$ cat src/rtl/mips_pkg.sv
// Shared definitions for the MIPS pipeline control blocks.
// Holds the hazard-controller FSM state encoding and the hard-wired zero register index.
package mips_pkg;

  localparam logic       HZ_RUN      = 1'b0;
  localparam logic       HZ_MDU_BUSY = 1'b1;
  localparam logic [4:0] REG_ZERO    = 5'd0;

  typedef enum logic {
    ST_RUN      = HZ_RUN,
    ST_MDU_BUSY = HZ_MDU_BUSY
  } hz_state_e;

endpackage

$ cat src/rtl/hazard_ctrl_unit_mdu_timer.sv
// MDU occupancy timer: holds busy for LATENCY-1 cycles after a MULT/DIV issues.
// A start request is only honoured while idle; reset drops any in-flight operation.
module hz_mdu_timer
  import mips_pkg::*;
#(
  parameter int LATENCY = 4
) (
  input  logic i_clk,
  input  logic i_reset,
  input  logic i_start,
  output logic o_busy
);

  localparam int            CW       = $clog2(LATENCY) + 1;
  localparam logic [CW-1:0] CNT_LOAD = CW'(LATENCY - 1);
  localparam logic [CW-1:0] CNT_ONE  = CW'(1);
  localparam logic [CW-1:0] CNT_ZERO = CW'(0);

  hz_state_e     state_q, state_d;
  logic [CW-1:0] cnt_q, cnt_d;

  // State and down-counter registers.
  always_ff @(posedge i_clk) begin
    state_q <= state_d;
    cnt_q   <= cnt_d;
  end

  // Next-state: load on issue, count down while busy, leave on the last busy cycle.
  always_comb begin
    state_d = state_q;
    cnt_d   = cnt_q;
    if (i_reset) begin
      state_d = ST_RUN;
      cnt_d   = CNT_ZERO;
    end else begin
      case (state_q)
        ST_RUN: begin
          if (i_start) begin
            state_d = ST_MDU_BUSY;
            cnt_d   = CNT_LOAD;
          end else begin
            state_d = ST_RUN;
          end
        end
        ST_MDU_BUSY: begin
          if (cnt_q == CNT_ONE) begin
            state_d = ST_RUN;
            cnt_d   = CNT_ZERO;
          end else begin
            cnt_d = cnt_q - CNT_ONE;
          end
        end
        default: begin
          state_d = ST_RUN;
          cnt_d   = CNT_ZERO;
        end
      endcase
    end
  end

  assign o_busy = (state_q == ST_MDU_BUSY);

endmodule

$ cat src/rtl/hazard_ctrl_unit.sv
// ID-stage hazard controller: load-use and HI/LO interlocks, taken-branch flush,
// pipeline enables and a saturating stall-cycle counter.
module hazard_ctrl_unit
  import mips_pkg::*;
#(
  parameter int MDU_LATENCY = 4,
  parameter int DELAY_SLOT  = 1,
  parameter int CNT_W       = 32
) (
  input  logic             i_clk,
  input  logic             i_reset,
  input  logic [4:0]       ID_rs,
  input  logic [4:0]       ID_rt,
  input  logic             ID_usesRs,
  input  logic             ID_usesRt,
  input  logic             ID_isMulDiv,
  input  logic             ID_readsHiLo,
  input  logic             ID_branchTaken,
  input  logic             EX_memRead,
  input  logic [4:0]       EX_rt,
  output logic             o_pcWrite,
  output logic             o_ifidWrite,
  output logic             o_ifidFlush,
  output logic             o_idexBubble,
  output logic             o_mduBusy,
  output logic [CNT_W-1:0] o_stallCount
);

  localparam logic [CNT_W-1:0] CNT_ONE  = CNT_W'(1);
  localparam logic [CNT_W-1:0] CNT_ZERO = CNT_W'(0);
  localparam logic [CNT_W-1:0] CNT_MAX  = {CNT_W{1'b1}};
  localparam logic             FLUSH_ON_TAKEN = (DELAY_SLOT == 0);

  logic             load_use_s;
  logic             mdu_haz_s;
  logic             stall_s;
  logic             mdu_busy_s;
  logic             mdu_start_s;
  logic [CNT_W-1:0] stall_cnt_q, stall_cnt_d;

  // Hazard detection; $zero is never a real dependency.
  always_comb begin
    load_use_s  = EX_memRead && (EX_rt != REG_ZERO) &&
                  ((ID_usesRs && (ID_rs == EX_rt)) || (ID_usesRt && (ID_rt == EX_rt)));
    mdu_haz_s   = mdu_busy_s && (ID_isMulDiv || ID_readsHiLo);
    stall_s     = load_use_s || mdu_haz_s;
    mdu_start_s = ID_isMulDiv && !stall_s && !i_reset;
  end

  hz_mdu_timer #(
    .LATENCY (MDU_LATENCY)
  ) u_mdu_timer (
    .i_clk   (i_clk),
    .i_reset (i_reset),
    .i_start (mdu_start_s),
    .o_busy  (mdu_busy_s)
  );

  // Pipeline controls; a stall suppresses the branch flush so the branch re-resolves later.
  always_comb begin
    o_pcWrite    = 1'b1;
    o_ifidWrite  = 1'b1;
    o_ifidFlush  = 1'b0;
    o_idexBubble = 1'b0;
    o_mduBusy    = mdu_busy_s;
    if (i_reset) begin
      o_pcWrite    = 1'b0;
      o_ifidWrite  = 1'b0;
      o_ifidFlush  = 1'b1;
      o_idexBubble = 1'b1;
      o_mduBusy    = 1'b0;
    end else if (stall_s) begin
      o_pcWrite    = 1'b0;
      o_ifidWrite  = 1'b0;
      o_idexBubble = 1'b1;
      o_ifidFlush  = 1'b0;
    end else begin
      o_ifidFlush = ID_branchTaken && FLUSH_ON_TAKEN;
    end
  end

  // Saturating stall counter next value.
  always_comb begin
    stall_cnt_d = stall_cnt_q;
    if (i_reset) begin
      stall_cnt_d = CNT_ZERO;
    end else if (stall_s && (stall_cnt_q != CNT_MAX)) begin
      stall_cnt_d = stall_cnt_q + CNT_ONE;
    end else begin
      stall_cnt_d = stall_cnt_q;
    end
  end

  // Stall counter register.
  always_ff @(posedge i_clk) begin
    stall_cnt_q <= stall_cnt_d;
  end

  assign o_stallCount = stall_cnt_q;

endmodule
$ cat config.mk
export PLATFORM = ihp-sg13g2
export DESIGN_NAME = hazard_ctrl_unit
export DESIGN_NICKNAME = d
export VERILOG_FILES = /design/src/rtl/mips_pkg.sv /design/src/rtl/hazard_ctrl_unit_mdu_timer.sv /design/src/rtl/hazard_ctrl_unit.sv
export SDC_FILE = /design/constraint.sdc
export NUM_CORES = 1
export LEC_CHECK = 0
export BUFFER_PORTS_ARGS = -buffer_cell sg13g2_buf_2
export CAP_MARGIN = 20
export CORE_MARGIN = 22
export CORE_UTILIZATION = 58
export DETAILED_ROUTE_END_ITERATION = 8
export PLACE_DENSITY = 0.84
export SLEW_MARGIN = 10
export SYNTH_ARGS = -nofsm -noshare
export SYNTH_HDL_FRONTEND = slang
export SYNTH_HIERARCHICAL = 1
export SYNTH_SLANG_ARGS = --single-unit
$ cat constraint.sdc
create_clock -name i_clk -period 3.8 [get_ports i_clk]
set_clock_uncertainty 0.2 [all_clocks]
set_input_delay 0.38 -clock i_clk [delete_from_list [all_inputs] [get_ports i_clk]]
set_output_delay 0.38 -clock i_clk [all_outputs]
set_load 0.05 [all_outputs]
==> results.txt, run 1 <==
Worst R2R Setup Slack: 1780 ps
Largest net degree at the start of global routing: 9
Root Driver: buf_4
Nets: 376
Outcome: finished clean
Critical path, cell by cell: buf_2 > xor2_1 > nor4_1 > a22oi_1 > o21ai_1 > nor2_1 > inv_1 > buf_2
ANT cells: 0
Most frequent cells in the layout: 58 x buf_2, 36 x dfrbpq_1, 36 x tiehi, 27 x nor2_1, 21 x nor2b_1
Die area: 16100 um^2
H-Tree Depth: 3
Util after Layout: 74.4%
Wirelength per Cell: 21.3 um
Max-cap check violation count: 0
Starting Density: 60.9%
Vias in the first global route: 1847
Fin crit period: 2160 ps
RSZ-0062 raised after global routing: no
Critical path arrival: 1580 ps
Sequential power share: 69.1%
Routed WL: 7580 um
P&R area growth vs syn: 22.2%
ANT nets after route: 0
Setup crit end: o_idexBubble
Worst-skew pair later-pin latency: 220 ps
Top_reg_cell synth: dfrbpq_1
Worst-Margin Slew: 471 ps
Max-slew violations: 0
First-pass GRT wire length: 11700 um
Post-synthesis sequential area ratio: 44.2%
Internal cell power: 628 uW
PD cells: 155 nW/um^2
Period utilisation layout: 56.9%
Number of fill cells in the layout: 305
Area occupied by multi-input gates: 2010 um^2
Wire length on Metal2: 4570 um
Initial antenna violation count: 0
Reg-to-reg endpoint: o_stallCount[3]
Worst Hold Slack: 126 ps
VDD IR max: 1720 uV
Synth unique cells: 29
Area leader, netlist: dfrbpq_1
Vias: 1873
Placed insts: 342
Worst Reg-to-Reg Cells: 6
WP data required: 3220 ps
Tapcells: 0
Fmax: 0.463 GHz
CTS sink cnt: 36
Slew HR: 81.2%
Die H: 127 um
Drt drc: 0
Synthesized flop and latch total: 36
Final setup fails: 0
Clock network power share: 23.6%
CP Max Fanout: 6
Post-DP HPWL: 6090 um
Setup Buffers After CTS: 0
# IOs: 60
Sequential standard cell area: 1760 um^2
CTS Buf Count: 9
CTS tree: built
Routed wl Metal4: 116 um
CP Launch Point: EX_rt[4]
Post-Syn Area: 3990 um^2
Max-fanout violation count: 0
Crit Path Category: in2out
PortBufs: 58
CP endpoint kind: primary output
Initial DRC count: 80
Reg clk slew, reported paths: 40 ps
Syn avg cell area: 16.0 um^2
Core area: 6550 um^2
Critical path's slowest cell: o21ai_1
Comb power frac: 7.2%
CTS max path bufs: 2
Metal3 WL post-DR: 2890 um
Post-Layout Cell Count: 355
Fin Setup TNS: 0 ps
Fin. Hold Viols: 0
Sw power: 126 uW
Vias per std cell: 5.28
DIE WIDTH: 127 um
GP Congestion: 0.531
Overall routing resource usage: 6.65%
CTS resizes: 0
Most common cell after layout, fill and taps aside: buf_2
Crit path launch type: primary input
Fraction of power spent switching nets: 16.7%
P_leak: 129 nW
Drt first pass iters: 4
Ranking of synthesized cells by area: dfrbpq_1 44%, mux2_1 8.6%, nor2_1 4.9%, nor2b_1 4.8%, nand3_1 4.5%
Critical Path Most Common Cell: buf_2
Rows: 21
Mapped Cells: 250
HP Class: reg2reg
Worst path max stage delay: 320 ps
Global route total overflow: 0
Reg2reg start: o_stallCount[9]
Hold buffers post-CTS: 0
Share of cells above drive strength 1: 19.7%
Synth warn: 4
Share of the synthesized area in the top cell type: 44.2%
==> stage by stage <==
stage                     instance area (um^2)  total power, mW  worst slack (ps)
after detailed placement                  4720            0.582              1530
after CTS                                 4870            0.759              1650
after floorplan                           4230            0.564              1550
after global routing                      4870            0.779              1480
after global placement                    4720            0.580              1580
final                                     4870            0.754              1640
==> area by class of cell <==
cell class                 count  area share [%]
clock inverter                 4           0.447
tie                           36            5.36
inverter                      14            1.56
timing repair buffer          70            12.6
multi-input combinational    186            41.2
sequential                    36            36.2
clock buffer                   9            2.68
==> cell families (layout without fill, tap and decap cells) <==
logic type | Yosys count | after routing | synth area share [%]
AND/OR/NAND/NOR | 124 | 124 | 29.3
flip-flops | 36 | 36 | 44.2
other | 2 | 36 | 0.364
AO/OA/AOI/OAI | 31 | 31 | 8.05
XOR/XNOR | 12 | 12 | 4.37
buffers and inverters | 26 | 97 | 5.10
multiplexers | 19 | 19 | 8.64
==> per-layer routing <==
metal   up-vias  part of all wire (%)  GRT usage, %
Metal5        -                     0             0
Metal4        0                   1.5             0
Metal3       30                    38          9.08
Metal2      776                    60          18.8
Metal1     1067                     -             -
==> critical path: cells and delay by family <==
kind	cells	cell delay, ps
xor+xnor	1	110
buf+inv	3	270
simple gates	2	320
compound gates	2	500
==> power groups by stage <==
stage	registers (mW)	logic, mW	clock network [mW]
after detailed placement	0.528	0.0541	0
after global placement	0.527	0.0523	0
after global routing	0.521	0.0601	0.198
after CTS	0.521	0.0542	0.183
final	0.521	0.0546	0.178
after floorplan	0.528	0.0363	0
==> flip-flops by register name, summed over array words and instances (netlist names) <==
signal	flops
o_stallCount	32
u_mdu_timer/cnt_q	3
u_mdu_timer/o_busy	1
==> cells in the mapped netlist (all sizes together) (7+ instances only) <==
| cell | n |
|---|---|
| nor2 | 27 |
| mux2 | 19 |
| inv | 14 |
| xor2 | 8 |
| nor2b | 21 |
| nand3 | 20 |
| buf | 12 |
| nor3 | 7 |
| a21o | 9 |
| a21oi | 15 |
| dfrbpq | 36 |
| nand4 | 12 |
| and2 | 12 |
==> worst min-delay path by stage <==
stage	depth (start not counted)	start	endpoint	slack, ps
after floorplan	2	u_mdu_timer/cnt_q[2]	u_mdu_timer/cnt_q[2]	90
after global placement	2	o_stallCount[31]	o_stallCount[31]	110
after detailed placement	2	o_stallCount[31]	o_stallCount[31]	120
after CTS	2	o_stallCount[31]	o_stallCount[31]	130
after global routing	2	i_reset	u_mdu_timer/cnt_q[2]	140
final	2	o_stallCount[31]	o_stallCount[31]	130
Note: power is estimated with default switching activity, not from simulation.
==> inputs of run 2 (changes only) <==
- CORE_UTILIZATION: 58 -> 49
- PLACE_DENSITY: 0.84 -> 0.76
- clock period: 3.8 -> 1.8 ns (I/O delays scaled with it)
==> results.txt, run 2 (same netlist as run 1, synthesis figures left out) <==
Tapcells: 0
DIE WIDTH: 134 um
Drt drc: 0
Wirelength per Cell: 21.4 um
Comb power frac: 7.8%
CP endpoint kind: flip-flop
Worst-skew pair later-pin latency: 230 ps
Critical Path Most Common Cell: or4_1
Sequential power share: 68.7%
Overall routing resource usage: 6.45%
Vias: 1970
CTS Buf Count: 9
Fraction of power spent switching nets: 16.8%
Number of fill cells in the layout: 403
Slew HR: 89.4%
CTS max path bufs: 2
Vias in the first global route: 1989
Sw power: 269 uW
CTS resizes: 0
Crit path launch type: flip-flop
Critical path, cell by cell: nand4_1 > or4_1 > or4_1 > o21ai_1 > buf_2 > nand3_1 > a21oi_1
WP data required: 1690 ps
P&R area growth vs syn: 26.4%
Setup WS pre-CTS: 23.3 ps
Nets: 397
HP Class: reg2reg
Reg-to-reg endpoint: o_stallCount[26]
First-pass GRT wire length: 12600 um
Placed insts: 359
Fin crit period: 1700 ps
Worst-Margin Slew: 266 ps
Critical path arrival: 1590 ps
CP Max Fanout: 8
Die H: 134 um
PD cells: 317 nW/um^2
Global route total overflow: 0
Internal cell power: 1.33 mW
Most common cell after layout, fill and taps aside: buf_2
VDD IR max: 5200 uV
Max reg flops: 32
Worst path bufs/invs: 1
ANT nets after route: 0
CTS tree: built
Fmax: 0.588 GHz
Period utilisation layout: 94.4%
Kind of cell adding the most delay to the critical path: simple AND/OR/NAND/NOR gates
H-Tree Depth: 3
Crit Path Category: reg2reg
Largest net degree at the start of global routing: 9
Final setup fails: 0
Initial antenna violation count: 0
Reg2reg start: o_stallCount[11]
Share of cells above drive strength 1: 19.4%
Worst R2R Setup Slack: 100 ps
Outcome: finished clean
Critical path's slowest cell: or4_1
PortBufs: 58
Hold Crit Endpoint: o_stallCount[15]
CP Launch Point: o_stallCount[11]
Clock network power share: 23.5%
Vias per std cell: 5.24
Initial DRC count: 130
Total power: 1.60 mW
Max-slew violations: 0
Hold depth: 2
Post-DP HPWL: 6500 um
Max-fanout violation count: 0
Setup ws final: 100 ps
Root Driver: buf_4
Reg clk slew, reported paths: 40 ps
Routed WL: 8060 um
Post-Layout Cell Count: 376
RSZ-0062 raised after global routing: yes
Die area: 18000 um^2
Worst path max stage delay: 250 ps
Worst Reg-to-Reg Cells: 7
Starting Density: 51.1%
ANT cells: 0
GP Congestion: 0.533
P_leak: 196 nW
Rows: 23
Most frequent cells in the layout: 60 x buf_2, 36 x dfrbpq_1, 36 x tiehi, 30 x buf_1, 26 x nor2_1
Fin. Hold Viols: 0
CTS sink cnt: 36
Drt first pass iters: 4
Max-cap check violation count: 0
Worst hold start: o_stallCount[15]
# IOs: 60
Core area: 7800 um^2
run 2: cell count changes in the layout (fill, tap and decap cells not counted):
cell,change
nor2_1,-1
buf_2,+2
buf_1,+18
dlygate4sd3_1,+1
nor2_2,+1
run 2: final cells by class:
cell class / instances / area [um^2] / share of cell area, %
Clock buffer: 9 / 131 / 2.59
Clock inverter: 4 / 21.8 / 0.432
Inverter: 14 / 76.2 / 1.51
Multi-Input combinational cell: 186 / 2010 / 39.9
Sequential cell: 36 / 1760 / 35.0
Tie cell: 36 / 261 / 5.18
Timing Repair Buffer: 91 / 778 / 15.4
run 2: worst max path at each step:
stage	slack (ps)	end	cells past startpoint
after CTS	40	o_stallCount[26]	7
after floorplan	30	o_stallCount[14]	7
final	100	o_stallCount[26]	7
after global routing	-4	o_stallCount[5]	8
after detailed placement	20	o_stallCount[11]	9
after global placement	50	o_stallCount[6]	9
run 2: worst min-delay path: cells and delay by family, from the launching register on:
kind | cells | cell delay (ps)
flip-flops | 1 | 190
AO/OA/AOI/OAI | 1 | 50
AND/OR/NAND/NOR | 1 | 30
run 2: per-stage QoR:
step	utilization, %	instance area, um^2	hold slack, ps	setup TNS (ps)
finish	64.6	5040	108	0
detailed placement	62.2	4850	101	0
global placement	62.2	4850	107	0
floorplan	-	4240	36.3	0
CTS	64.3	5020	115	0
global route	64.6	5040	109	-11.0
run 2: what timing repair did:
item,in CTS,in global routing
endpoints found under the hold margin,2,0
setup buffers,0,3
setup endpoints to repair,0,16
hold buffers,1,0
run 2: metal layers:
metal | track usage [%] | vias to the layer above | wire [um]
Metal1 | - | 1109 | -
Metal2 | 17.8 | 845 | 4800
Metal3 | 9.13 | 16 | 3180
Metal4 | 0 | 0 | 84
Metal5 | 0 | - | 0
run 2: power by group through the flow:
| stage | Sequential (mW) | Clock (mW) | Combinational [mW] |
|---|---|---|---|
| 6_report | 1.10 | 0.376 | 0.124 |
| 5_1_grt | 1.10 | 0.422 | 0.136 |
| 4_1_cts | 1.10 | 0.392 | 0.123 |
| 3_5_place_dp | 1.11 | 0 | 0.122 |
| 3_3_place_gp | 1.11 | 0 | 0.118 |
| 2_1_floorplan | 1.11 | 0 | 0.0771 |
==> inputs of run 3 (changes only) <==
- CELL_PAD_IN_SITES_DETAIL_PLACEMENT: not set -> 1
- CELL_PAD_IN_SITES_GLOBAL_PLACEMENT: not set -> 2
- CORE_UTILIZATION: 49 -> 31
- PLACE_DENSITY: 0.76 -> 0.75
==> results.txt, run 3 (same netlist as run 1, synthesis figures left out) <==
CTS sink cnt: 36
Design Area, Final: 5110 um^2
Setup WS pre-CTS: 4.28 ps
Vias in the first global route: 2171
Worst-skew pair later-pin latency: 230 ps
Nets: 403
Core area: 12400 um^2
Crit path launch type: flip-flop
Die area: 24800 um^2
Reg clk slew, reported paths: 40 ps
CTS max path bufs: 2
Tapcells: 0
PD cells: 316 nW/um^2
Max-slew violations: 0
Period utilisation layout: 94.3%
Critical Path Most Common Cell: or4_1
Root Driver: buf_4
Fin crit period: 1700 ps
Post-DP HPWL: 7110 um
Worst Hold Slack: 42.2 ps
Routed WL: 8800 um
Post-Layout Cell Count: 382
Hold buffers post-CTS: 0
ANT nets after route: 0
Sw power: 282 uW
Max-fanout violation count: 0
Setup ws final: 103 ps
Comb power frac: 7.8%
Drt first pass iters: 4
DIE WIDTH: 157 um
Fin Setup TNS: 0 ps
Initial antenna violation count: 0
CP Max Fanout: 7
CP endpoint kind: flip-flop
Drt drc: 0
Sequential power share: 68.1%
VDD IR max: 1990 uV
Number of fill cells in the layout: 908
Vias: 1998
Internal cell power: 1.33 mW
PortBufs: 58
Fmax: 0.589 GHz
Worst-Margin Slew: 268 ps
Share of cells above drive strength 1: 19.9%
RSZ-0062 raised after global routing: yes
# IOs: 60
Area after DPL: 4920 um^2
Global route total overflow: 0
ANT cells: 0
Overall routing resource usage: 5.13%
P&R area growth vs syn: 28.1%
Most common cell after layout, fill and taps aside: buf_2
Largest net degree at the start of global routing: 9
Starting Density: 32.1%
Fraction of power spent switching nets: 17.5%
Critical path arrival: 1600 ps
Critical path's slowest cell: or4_1
Critical path, cell by cell: nand4_1 > or4_1 > buf_1 > or4_1 > o21ai_1 > buf_4 > nand3_1 > a21oi_1
CTS Buf Count: 9
Crit Path Category: reg2reg
Sequential standard cell area: 1760 um^2
Most frequent cells in the layout: 59 x buf_2, 36 x dfrbpq_1, 36 x tiehi, 35 x buf_1, 26 x nor2_1
Worst path max stage delay: 280 ps
Total power: 1.61 mW
Max reg flops: 32
WP data required: 1700 ps
P_leak: 443 nW
Clock network power share: 24.2%
GP Congestion: 0.506
Placed insts: 366
Area occupied by multi-input gates: 2020 um^2
CTS tree: built
HP Class: in2reg
Util after Layout: 41.1%
First-pass GRT wire length: 14000 um
Final setup fails: 0
Vias per std cell: 5.23
Wirelength per Cell: 23.0 um
Fin. Hold Viols: 0
Rows: 29
Slew HR: 89.3%
Max-cap check violation count: 0
Outcome: finished clean
H-Tree Depth: 3
Initial DRC count: 84
Die H: 157 um
-- run 3: cell count changes in the layout (fill, tap and decap cells not counted) --
cell | before | now
buf_4 | 9 | 12
dlygate4sd3_1 | 1 | 0
buf_1 | 30 | 35
nor4_2 | 0 | 1
buf_2 | 60 | 59
nor4_1 | 4 | 3
-- run 3: area by class of cell --
class	instances	area share, %
Sequential cell	36	34.5
Inverter	14	1.49
Clock buffer	9	2.56
Clock inverter	4	0.426
Timing Repair Buffer	97	16.3
Multi-Input combinational cell	186	39.6
Tie cell	36	5.12
-- run 3: final timing paths --
check / start / end / cells after the start / slack [ps]
max: o_stallCount[2] / o_stallCount[24] / 8 / 100
min: i_reset / o_stallCount[15] / 3 / 40
max reg2reg: o_stallCount[2] / o_stallCount[24] / 8 / 100
min reg2reg: o_stallCount[31] / o_stallCount[31] / 2 / 130
-- run 3: metal layers --
layer   GRT usage [%]  vias up  routed length (um)
Metal5              0        -                   0
Metal4              0        0                  28
Metal3           7.73        6                3680
Metal2           13.5      861                5090
Metal1              -     1131                   -
-- run 3: power by group through the flow --
stage	clock network, mW	registers (mW)	logic [mW]
detailed placement	0	1.11	0.126
floorplan	0	1.11	0.0771
CTS	0.408	1.10	0.127
global route	0.438	1.10	0.140
finish	0.390	1.10	0.125
global placement	0	1.11	0.124
-- run 3: what timing repair did --
action                                  CTS  global route
setup buffers                             0             3
resized for setup                         0             2
endpoints found under the setup margin    0            10
-- run 3: critical path: cells and delay by family (launching register included) --
family | cells | cell delay, ps
AO/OA/AOI/OAI | 2 | 170
AND/OR/NAND/NOR | 4 | 740
buffers and inverters | 2 | 280
flip-flops | 1 | 190
